`src/rtl/exe_sequencer.sv`:
```
// Instruction sequencer: fetches, decodes and issues ops to exe_engine.
// Optional single-step support under EXE_SEQUENCER_STEP_EN.
module exe_sequencer #(
    parameter int PC_W    = 8,
    parameter int TIMEOUT = 64
) (
    input  logic            clk,
    input  logic            reset,
    input  logic            start,
    output logic [PC_W-1:0] imem_addr,
    input  logic [15:0]     imem_data,
    output logic            op_valid,
    output logic [3:0]      opcode,
    output logic [3:0]      dest,
    output logic [3:0]      src1,
    output logic [3:0]      src2,
    input  logic            unit_done,
`ifdef EXE_SEQUENCER_STEP_EN
    input  logic            step_mode,
    input  logic            step,
`endif
    output logic            busy,
    output logic            halted,
    output logic            error,
    output logic [PC_W-1:0] pc,
    output logic [15:0]     retired
);

    typedef enum logic [2:0] {
        S_IDLE,
        S_FETCH,
        S_DECODE,
        S_ISSUE,
        S_WAIT,
`ifdef EXE_SEQUENCER_STEP_EN
        S_PAUSE,
`endif
        S_HALT
    } state_t;

    state_t state_q, state_d;

    logic [PC_W-1:0] pc_q, pc_d;
    logic [15:0]     retired_q, retired_d;
    logic [15:0]     timer_q, timer_d;
    logic [3:0]      opcode_q, opcode_d;
    logic [3:0]      dest_q, dest_d;
    logic [3:0]      src1_q, src1_d;
    logic [3:0]      src2_q, src2_d;
    logic            op_valid_q, op_valid_d;
    logic            busy_q, busy_d;
    logic            halted_q, halted_d;
    logic            error_q, error_d;
    logic            retire;

    always_comb begin
        state_d   = state_q;
        pc_d      = pc_q;
        retired_d = retired_q;
        timer_d   = timer_q;
        opcode_d  = opcode_q;
        dest_d    = dest_q;
        src1_d    = src1_q;
        src2_d    = src2_q;
        error_d   = error_q;
        retire    = 1'b0;

        unique case (state_q)
            S_IDLE, S_HALT: begin
                if (start) begin
                    state_d   = S_FETCH;
                    pc_d      = '0;
                    retired_d = '0;
                    error_d   = 1'b0;
                end
            end
            S_FETCH: state_d = S_DECODE;
            S_DECODE: begin
                if (imem_data[15:12] == 4'h0) begin
                    retire = 1'b1;
                end else if (imem_data[15:12] == 4'hF) begin
                    state_d = S_HALT;
                end else begin
                    opcode_d = imem_data[15:12];
                    dest_d   = imem_data[11:8];
                    src1_d   = imem_data[7:4];
                    src2_d   = imem_data[3:0];
                    state_d  = S_ISSUE;
                end
            end
            S_ISSUE: begin
                timer_d = '0;
                state_d = S_WAIT;
            end
            S_WAIT: begin
                // done on the final timer cycle still wins over the watchdog
                if (unit_done) begin
                    retire = 1'b1;
                end else if (timer_q == 16'(TIMEOUT - 1)) begin
                    error_d = 1'b1;
                    state_d = S_HALT;
                end else begin
                    timer_d = timer_q + 16'd1;
                end
            end
`ifdef EXE_SEQUENCER_STEP_EN
            S_PAUSE: begin
                if (step || !step_mode) state_d = S_FETCH;
            end
`endif
            default: state_d = S_IDLE;
        endcase

        if (retire) begin
            pc_d = pc_q + PC_W'(1);
            if (retired_q != 16'hFFFF) retired_d = retired_q + 16'd1;
            state_d = S_FETCH;
`ifdef EXE_SEQUENCER_STEP_EN
            if (step_mode) state_d = S_PAUSE;
`endif
        end

        op_valid_d = (state_d == S_ISSUE);
        halted_d   = (state_d == S_HALT);
        busy_d     = (state_d == S_FETCH) || (state_d == S_DECODE) ||
                     (state_d == S_ISSUE) || (state_d == S_WAIT);
`ifdef EXE_SEQUENCER_STEP_EN
        if (state_d == S_PAUSE) busy_d = 1'b1;
`endif
    end

    always_ff @(posedge clk or posedge reset) begin
        if (reset) begin
            state_q    <= S_IDLE;
            pc_q       <= '0;
            retired_q  <= '0;
            timer_q    <= '0;
            opcode_q   <= '0;
            dest_q     <= '0;
            src1_q     <= '0;
            src2_q     <= '0;
            op_valid_q <= 1'b0;
            busy_q     <= 1'b0;
            halted_q   <= 1'b0;
            error_q    <= 1'b0;
        end else begin
            state_q    <= state_d;
            pc_q       <= pc_d;
            retired_q  <= retired_d;
            timer_q    <= timer_d;
            opcode_q   <= opcode_d;
            dest_q     <= dest_d;
            src1_q     <= src1_d;
            src2_q     <= src2_d;
            op_valid_q <= op_valid_d;
            busy_q     <= busy_d;
            halted_q   <= halted_d;
            error_q    <= error_d;
        end
    end

    assign imem_addr = pc_q;
    assign pc        = pc_q;
    assign retired   = retired_q;
    assign opcode    = opcode_q;
    assign dest      = dest_q;
    assign src1      = src1_q;
    assign src2      = src2_q;
    assign op_valid  = op_valid_q;
    assign busy      = busy_q;
    assign halted    = halted_q;
    assign error     = error_q;

endmodule

```
`config.mk`:
```
export PLATFORM = asap7
export DESIGN_NAME = exe_sequencer
export DESIGN_NICKNAME = d
export VERILOG_FILES = /design/src/rtl/exe_sequencer.sv
export SDC_FILE = /design/constraint.sdc
export NUM_CORES = 1
export LEC_CHECK = 0
export ABC_AREA = 1
export ABC_CLOCK_PERIOD_IN_PS = 360
export BUFFER_PORTS_ARGS = -buffer_cell BUFx4_ASAP7_75t_R
export CORE_ASPECT_RATIO = 1.75
export CORE_MARGIN = 2
export CORE_UTILIZATION = 25
export CORNER = TC
export CTS_BUF_LIST = BUFx4_ASAP7_75t_R BUFx8_ASAP7_75t_R
export DETAILED_ROUTE_END_ITERATION = 7
export SYNTH_ARGS = -nofsm -noshare
export SYNTH_HDL_FRONTEND = slang
export SYNTH_SLANG_ARGS = --single-unit
```
`constraint.sdc`:
```
# times in ps, capacitances in fF
create_clock -name clk -period 360 [get_ports clk]
set_input_delay 108 -clock clk [delete_from_list [all_inputs] [get_ports clk]]
set_output_delay 108 -clock clk [all_outputs]
set_load 5 [all_outputs]
```
==> results.json, run 1 <==
{
  "outcome": "finished clean",
  "grt_pass1_wl_um": 1999,
  "timing.hold.ws_ps": 56.61,
  "die_w_um": 15.44,
  "diodes": 0,
  "syn_avg_cell_area_sq_um": 0.1377,
  "h-tree-depth": 3,
  "cts_buffer_depth": 2,
  "cts_setup_buffers": 0,
  "seq_area_frac_synth": 0.4170,
  "drtPass1Iterations": 2,
  "die_h_um": 24.02,
  "slew_headroom": 0.6283,
  "syn_area_sq_um": 57.27,
  "placementRows": 73,
  "io_buffers": 71,
  "ys_warn_count": 1,
  "cts.clk_slew.worst_paths_ps": 24,
  "nFillCells": 1124,
  "setup_violations": 0,
  "layout_common_cells": "BUFx4 (80), DFFASRHQNx1 (63), TIEHIx1 (63)",
  "grt_max_degree": 64,
  "grt_pass1_vias": 3837,
  "hold_class": "reg2reg",
  "clock-sinks": 63,
  "coreArea_sq_um": 223.5,
  "worstSetupPathType": "reg2reg",
  "grt_use_total": 0.04185,
  "min_from": "imem_addr[5]",
  "yosysTopAreaCell": "DFFASRHQNx1",
  "clockRootBuffer": "BUFx4",
  "placed_area_sq_um": 70.89,
  "synth_area_leaders": "DFFASRHQNx1 (42%), NOR2x1 (6.3%), NAND2x1 (6.0%)",
  "via_per_inst": 5.496,
  "cpMostUsedCell": "NAND2x1",
  "ios": 72,
  "power.density_nw_per_um2": 11650,
  "yosysTopAreaCellShare": 0.4170,
  "drc": 0,
  "setup_tns_ps": 0,
  "synth_cells": 416,
  "crit-reg2reg-launch": "state_q[0]",
  "finalHoldViolations": 0,
  "start_kind": "flip-flop",
  "gp_congestion": 0.5461,
  "numCtsBuffers": 9,
  "clk_latency_ps": 63,
  "final.setup_skew_ps": 3.949,
  "path_max_fanout": 10,
  "ys_ff_latch": 63,
  "gr-total-overflow": 0,
  "drt_iter0_markers": 64,
  "area_delta_synth_final_pct": 26.40,
  "p_leak_nw": 56.65,
  "ir_drop_mv": 2.532,
  "cp-end-kind": "flip-flop",
  "wirelength_um": 1258,
  "cts_tree": "done",
  "cp-startpoint": "state_q[0]",
  "worstPathCellList": "NAND2x2, NOR2x2, NAND2x1, NAND2x1, AOI21x1, NAND2x1, NAND2x1, AND3x2",
  "nets": 573,
  "maxSlewViolCount": 0,
  "rsz0062_at_grt": "no",
  "design_area_sq_um": 72.39,
  "cp.arrival_ps": 379,
  "cp_slowest_cell": "DFFASRHQNx1",
  "avgRoutedWirePerCell_um": 1.787,
  "synth.distinct_cells": 35,
  "final_common_cell": "BUFx4",
  "post-route-util": 0.3239,
  "ant_nets": 0,
  "holdBufCountCts": 0,
  "die_area_sq_um": 370.9,
  "worst-path-buf-inv": 0,
  "fmax_mhz": 2992,
  "post-route-period-util": 0.9283,
  "post_cts_resized": 0,
  "drive_gt1_frac": 0.3244,
  "vias": 3869,
  "cp_top_family": "simple AND/OR/NAND/NOR gates",
  "cp.required_ps": 405,
  "dp_hpwl_um": 1018,
  "cpPeakStageDelay_ps": 94,
  "start_util": 0.2562,
  "min_period_ps": 334.2,
  "max_cap_viol_count": 0,
  "worst_pin_slew_ps": 119.0
}
[cells by family after synthesis]
group	after synthesis	synth area share
flops	63	0.4170
simple gates	165	0.2935
xor+xnor	15	0.04201
buf+inv	90	0.09063
other cells	1	0.0007637
compound gates	82	0.1561
[report_power, final]
group          switching, mW  internal [mW]  total (mW)
combinational          0.272          0.176       0.448
sequential            0.0359          0.220       0.256
clock                 0.0860         0.0539       0.140
[Yosys cell counts (all sizes together)]
cell type / number
AOI211: 1
AOI22: 1
AND3: 29
OR2: 1
DFFASRHQN: 63
NAND2: 57
BUF: 18
TIEHI: 1
AND2: 16
AOI21: 9
AO21: 28
OAI22: 4
AND4: 3
OR3: 6
OAI21: 28
AO22: 3
NOR3: 2
NAND3: 5
OA21: 8
INV: 72
XOR2: 15
NOR2: 46
[state kept, by name, summed over array words and instances (netlist names)]
register   cells
retired       16
timer_q       16
imem_addr      8
dest           4
opcode         4
src1           4
src2           4
state_q        3
busy           1
error          1
halted         1
op_valid       1
[cell type report]
cell class | instances | area [sq um] | area share
well taps | 146 | 4.257 | 0.05881
flip-flops and latches | 63 | 23.88 | 0.3299
clock buffers | 9 | 0.9185 | 0.01269
tie cells | 63 | 2.756 | 0.03807
clock inverters | 7 | 0.5832 | 0.008056
multi-input cells | 262 | 28.15 | 0.3889
repair buffers | 82 | 8.442 | 0.1166
inverters | 72 | 3.397 | 0.04693
[metal layers]
| metal | wire [um] | vias to the layer above | GRT usage |
|---|---|---|---|
| M4 | 69 | 56 | 0.01111 |
| M7 | 0 | - | 0 |
| M1 | - | 1508 | - |
| M6 | 0 | 0 | 0 |
| M3 | 681 | 155 | 0.09306 |
| M2 | 427 | 2150 | 0.07700 |
| M5 | 80 | 0 | 0.02129 |
[through the flow]
| step | power (mW) | setup WS, ps | cells |
|---|---|---|---|
| global placement | 0.7098 | 28.24 | 688 |
| CTS | 0.8533 | 27.29 | 704 |
| finish | 0.8435 | 25.82 | 704 |
| global route | 0.8780 | 14.16 | 704 |
| floorplan | 0.6007 | 45.59 | 478 |
| detailed placement | 0.7135 | 25.94 | 688 |
[final timing paths]
check,endpoint,slack [ps],cells past startpoint
setup / recovery,timer_q[4],26,8
hold / removal,imem_addr[5],57,1
setup reg to reg,timer_q[4],26,8
hold reg to reg,imem_addr[5],57,1
max in group asynchronous,timer_q[13],242,3
min in group asynchronous,imem_addr[3],80,3
(Power assumes the default switching activity.)
==> inputs of run 2 (changes only) <==
Settings changed: BUFFER_PORTS_ARGS -buffer_cell BUFx4_ASAP7_75t_R to -buffer_cell BUFx2_ASAP7_75t_R.
==> run 2 against run 1 <==
Effect of this change:
- worst setup slack better by 0.95 ps
- via count is 1.6% lower
- worst hold slack worse by 0.33 ps
- critical path depth stayed put
- clock skew is 0.88 ps higher
- sequential power is 2% lower
- fmax is 0.29% higher
- routed wire length is 3.4% lower
- largest cell class unchanged
==> results.json, run 2 (synthesis results as in run 1) <==
{
  "setup_violations": 0,
  "drc": 0,
  "clockPowerShare": 0.180,
  "ios": 72,
  "finalHoldViolations": 0,
  "m2Wirelength_um": 437,
  "h-tree-depth": 3,
  "cts_tree": "done",
  "nets": 575,
  "dp_hpwl_um": 972.7,
  "io_buffers": 71,
  "grt_pass1_wl_um": 1903,
  "hold_class": "reg2reg",
  "start_kind": "flip-flop",
  "layout_common_cells": "BUFx2 (71), DFFASRHQNx1 (63), TIEHIx1 (63)",
  "report.power.total_uw": 824.9,
  "power.density_nw_per_um2": 11680,
  "switching_share": 0.4756,
  "die_h_um": 24.02,
  "cp-end-kind": "flip-flop",
  "cp.required_ps": 404,
  "drtPass1Iterations": 4,
  "area_delta_synth_final_pct": 23.32,
  "cp.arrival_ps": 378,
  "final_common_cell": "BUFx2",
  "ir_drop_mv": 2.400,
  "r2r_cells": 8,
  "drive_gt1_frac": 0.3268,
  "fmax_mhz": 3001,
  "die_w_um": 15.44,
  "final.setup_skew_ps": 4.832,
  "worstSetupPathType": "reg2reg",
  "placed_area_sq_um": 68.99,
  "diodes": 0,
  "intPower_uw": 432.6,
  "numCtsBuffers": 9,
  "design_area_sq_um": 70.63,
  "avgRoutedWirePerCell_um": 1.721,
  "clk_latency_ps": 64,
  "post_cts_resized": 0,
  "die_area_sq_um": 370.9,
  "path_max_fanout": 10,
  "gr-total-overflow": 0,
  "maxSlewViolCount": 0,
  "rsz0062_at_grt": "no",
  "max_cap_viol_count": 0,
  "via_per_inst": 5.395,
  "post-route-period-util": 0.9256,
  "ant_nets": 0,
  "min_path_cells": 1,
  "cts_buffer_depth": 2,
  "min_period_ps": 333.2,
  "grt_max_degree": 64,
  "gp_congestion": 0.5707,
  "p_leak_nw": 52.13,
  "wirelength_um": 1215,
  "wl_m3_um": 625,
  "route.m4.wl_um": 67,
  "cts_setup_buffers": 0,
  "p_switching_uw": 392.3,
  "setup_tns_ps": 0,
  "start_util": 0.2562,
  "vias": 3809,
  "pwr-share-seq": 0.305,
  "clock-sinks": 63,
  "p_comb_frac": 0.515,
  "clockRootBuffer": "BUFx4",
  "worst_pin_slew_ps": 122.7,
  "holdBufCountCts": 0,
  "outcome": "finished clean",
  "slew_headroom": 0.6166,
  "placementRows": 73,
  "coreArea_sq_um": 223.5,
  "drt_iter0_markers": 49,
  "grt_pass1_vias": 3611,
  "grt_use_total": 0.04000,
  "cts.clk_slew.worst_paths_ps": 26
}
run 2: cell count changes in the layout (fill, tap and decap cells not counted), sizes merged:
cell and change:
BUF +3, INV -1
run 2: power by group through the flow:
stage                     logic (mW)  registers [mW]  clock network [mW]
after global routing           0.447           0.255               0.158
after global placement         0.430           0.256                   0
after floorplan                0.344           0.257                   0
after detailed placement       0.431           0.257                   0
final                          0.425           0.251               0.148
after CTS                      0.431           0.252               0.151
run 2: layout make-up:
cell class / count / area, sq um
flip-flops and latches: 63 / 23.88
clock inverters: 6 / 0.5395
inverters: 72 / 3.397
repair buffers: 84 / 6.546
tie cells: 63 / 2.756
well taps: 146 / 4.257
clock buffers: 10 / 1.094
multi-input cells: 262 / 28.15
fillers: 1126 / 152.9
run 2: worst max-delay path, stage by stage, from the launching register on:
cell and delay, ps:
DFFASRHQNx1 100, NAND2x2 28, NOR2x2 25, NAND2x1 27
NAND2x1 14, AOI21x1 52, NAND2x2 22, OR2x2 31
AOI21x1 13
run 2: stage by stage:
| step | util | hold slack [ps] | worst slack, ps | instances |
|---|---|---|---|---|
| after global routing | 0.3160 | 56.70 | 15.34 | 706 |
| after floorplan | - | 54.01 | 45.59 | 478 |
| after detailed placement | 0.3087 | 55.94 | 23.74 | 690 |
| final | 0.3160 | 56.29 | 26.77 | 706 |
| after CTS | 0.3160 | 56.30 | 26.35 | 706 |
| after global placement | 0.3087 | 55.92 | 24.53 | 690 |
run 2: final timing paths:
| check | startpoint | endpoint | slack [ps] |
|---|---|---|---|
| max | state_q[1] | timer_q[7] | 27 |
| min | imem_addr[4] | imem_addr[4] | 56 |
| max reg2reg | state_q[1] | timer_q[7] | 27 |
| min reg2reg | imem_addr[4] | imem_addr[4] | 56 |
| max in group asynchronous | reset | timer_q[6] | 250 |
| min in group asynchronous | reset | imem_addr[4] | 67 |
run 2: per-layer routing:
metal	track usage	share of wire	up-vias
M7	0	0	-
M1	-	-	1511
M5	0.02343	0.070	0
M3	0.08506	0.51	130
M4	0.01205	0.055	51
M2	0.07416	0.36	2117
M6	0	0	0
==> inputs of run 3 (changes only) <==
==> constraint.sdc (replaced) <==
# times in ps, capacitances in fF
create_clock -name clk -period 360 [get_ports clk]
set_input_delay 36 -clock clk [delete_from_list [all_inputs] [get_ports clk]]
set_output_delay 36 -clock clk [all_outputs]
set_load 5 [all_outputs]
==> run 3 against run 2 <==
Effect of this change:
- routed wire length increased by 4.9%
- largest cell class unchanged
- total power fell by 1.1%
- register-to-register slack worse by 6 ps
- highest routed layer unchanged
- count of clock-buffer cells in the layout shrank 1
- sequential power down 2%
- critical endpoint is now timer_q[4]
- core utilization is 0.17 points higher
==> results.json, run 3 (synthesis results as in run 1) <==
{
  "grt_max_degree": 35,
  "grt_pass1_vias": 3731,
  "clockPowerShare": 0.171,
  "pwr-share-seq": 0.302,
  "ant_nets": 0,
  "layout_common_cells": "BUFx2 (84), DFFASRHQNx1 (63), TIEHIx1 (63)",
  "min_period_ps": 338.9,
  "hold_class": "in2reg",
  "path_max_fanout": 10,
  "diodes": 0,
  "cp_slowest_cell": "DFFASRHQNx1",
  "maxSlewViolCount": 0,
  "wirelength_um": 1274,
  "drtPass1Iterations": 3,
  "clockRootBuffer": "BUFx4",
  "worst-path-buf-inv": 1,
  "final_common_cell": "BUFx2",
  "cpPeakStageDelay_ps": 76,
  "cp-end-kind": "flip-flop",
  "finalHoldViolations": 0,
  "cts_buffer_depth": 2,
  "r2r_slack_ps": 21,
  "slew_headroom": 0.5539,
  "fmax_mhz": 2951,
  "start_kind": "flip-flop",
  "nets": 585,
  "ir_drop_mv": 1.962,
  "dp_hpwl_um": 1011,
  "switching_share": 0.4835,
  "gr-total-overflow": 0,
  "avgRoutedWirePerCell_um": 1.779,
  "post-route-period-util": 0.9414,
  "intPower_uw": 421.4,
  "cp-startpoint": "state_q[0]",
  "cp.required_ps": 407,
  "drc": 0,
  "design_area_sq_um": 71.00,
  "via_per_inst": 5.469,
  "cts_tree": "done",
  "die_area_sq_um": 370.9,
  "p_switching_uw": 394.5,
  "cts_setup_buffers": 0,
  "start_util": 0.2562,
  "placementRows": 73,
  "crit-reg2reg-launch": "state_q[0]",
  "clk_latency_ps": 65,
  "clock-sinks": 63,
  "coreArea_sq_um": 223.5,
  "ios": 72,
  "rsz0062_at_grt": "no",
  "min_from": "unit_done",
  "p_leak_nw": 51.71,
  "die_h_um": 24.02,
  "p_comb_frac": 0.526,
  "h-tree-depth": 3,
  "worstPathCellList": "BUFx3, NAND2x2, NOR2x2, NAND2x1, NAND2x1, AOI21x1, NAND2x1, NAND2x1, AND3x2",
  "grt_use_total": 0.04229,
  "cts.clk_slew.worst_paths_ps": 22,
  "die_w_um": 15.44,
  "worst_pin_slew_ps": 142.8,
  "vias": 3916,
  "max_cap_viol_count": 0,
  "io_buffers": 71,
  "setup_violations": 0,
  "drt_iter0_markers": 45,
  "outcome": "finished clean",
  "cpMostUsedCell": "NAND2x1",
  "gp_congestion": 0.5530,
  "worstSetupPathType": "reg2reg",
  "area_delta_synth_final_pct": 23.98,
  "drive_gt1_frac": 0.3386,
  "place_ws_ps": 20.26,
  "layout_setup_ws_ps": 21.08,
  "numCtsBuffers": 9,
  "placed_area_sq_um": 68.56,
  "cp_top_family": "simple AND/OR/NAND/NOR gates",
  "grt_pass1_wl_um": 1977,
  "final.setup_skew_ps": 4.843,
  "power.density_nw_per_um2": 11490,
  "cp.arrival_ps": 386,
  "setup_tns_ps": 0
}
==> run 3: cell count changes in the layout (fill, tap and decap cells not counted), sizes merged <==
cell  before  now
BUF       94  103
INV       78   79
==> run 3: layout make-up <==
class	count	area [sq um]
repair buffers	94	7.057
clock buffers	9	0.9185
fillers	1117	152.5
clock inverters	7	0.5832
multi-input cells	262	28.15
tie cells	63	2.756
well taps	146	4.257
inverters	72	3.397
flip-flops and latches	63	23.88
==> run 3: power by group through the flow <==
stage	sequential, mW	clock [mW]	combinational (mW)
6_report	0.247	0.140	0.429
5_1_grt	0.250	0.150	0.450
2_1_floorplan	0.257	0	0.344
4_1_cts	0.247	0.142	0.433
3_5_place_dp	0.252	0	0.431
3_3_place_gp	0.251	0	0.430
==> run 3: path summary, 6_finish.rpt <==
kind	to	cells past startpoint
hold reg to reg	imem_addr[4]	1
setup reg to reg	timer_q[4]	9
min in group asynchronous	imem_addr[1]	3
max in group asynchronous	timer_q[11]	4
setup / recovery	timer_q[4]	9
hold / removal	state_q[0]	3
==> run 3: metal layers <==
layer	share of wire	routed length, um	track usage	up-vias
M7	0	0	0	-
M6	0	0	0	0
M5	0.054	69	0.02311	0
M4	0.060	76	0.01530	48
M3	0.54	688	0.09251	130
M2	0.35	440	0.07445	2207
M1	-	-	-	1531
==> run 3: worst min-delay path, delay by kind of cell <==
kind,cells,cell delay [ps]
buffers and inverters,2,34
AO/OA/AOI/OAI,1,11
==> run 3: metrics by stage <==
step / std cells / hold slack, ps / util / total power, mW
after floorplan: 478 / 33.46 / - / 0.6007
after global placement: 687 / 55.96 / 0.3067 / 0.6816
after detailed placement: 687 / 56.33 / 0.3067 / 0.6830
after CTS: 707 / 0.006883 / 0.3147 / 0.8225
after global routing: 716 / 0.05151 / 0.3177 / 0.8499
final: 716 / 2.227 / 0.3177 / 0.8160
==> run 3: what timing repair did <==
item,CTS,global route
gates resized for setup,0,0
hold buffers,4,9
hold endpoints to repair,9,9
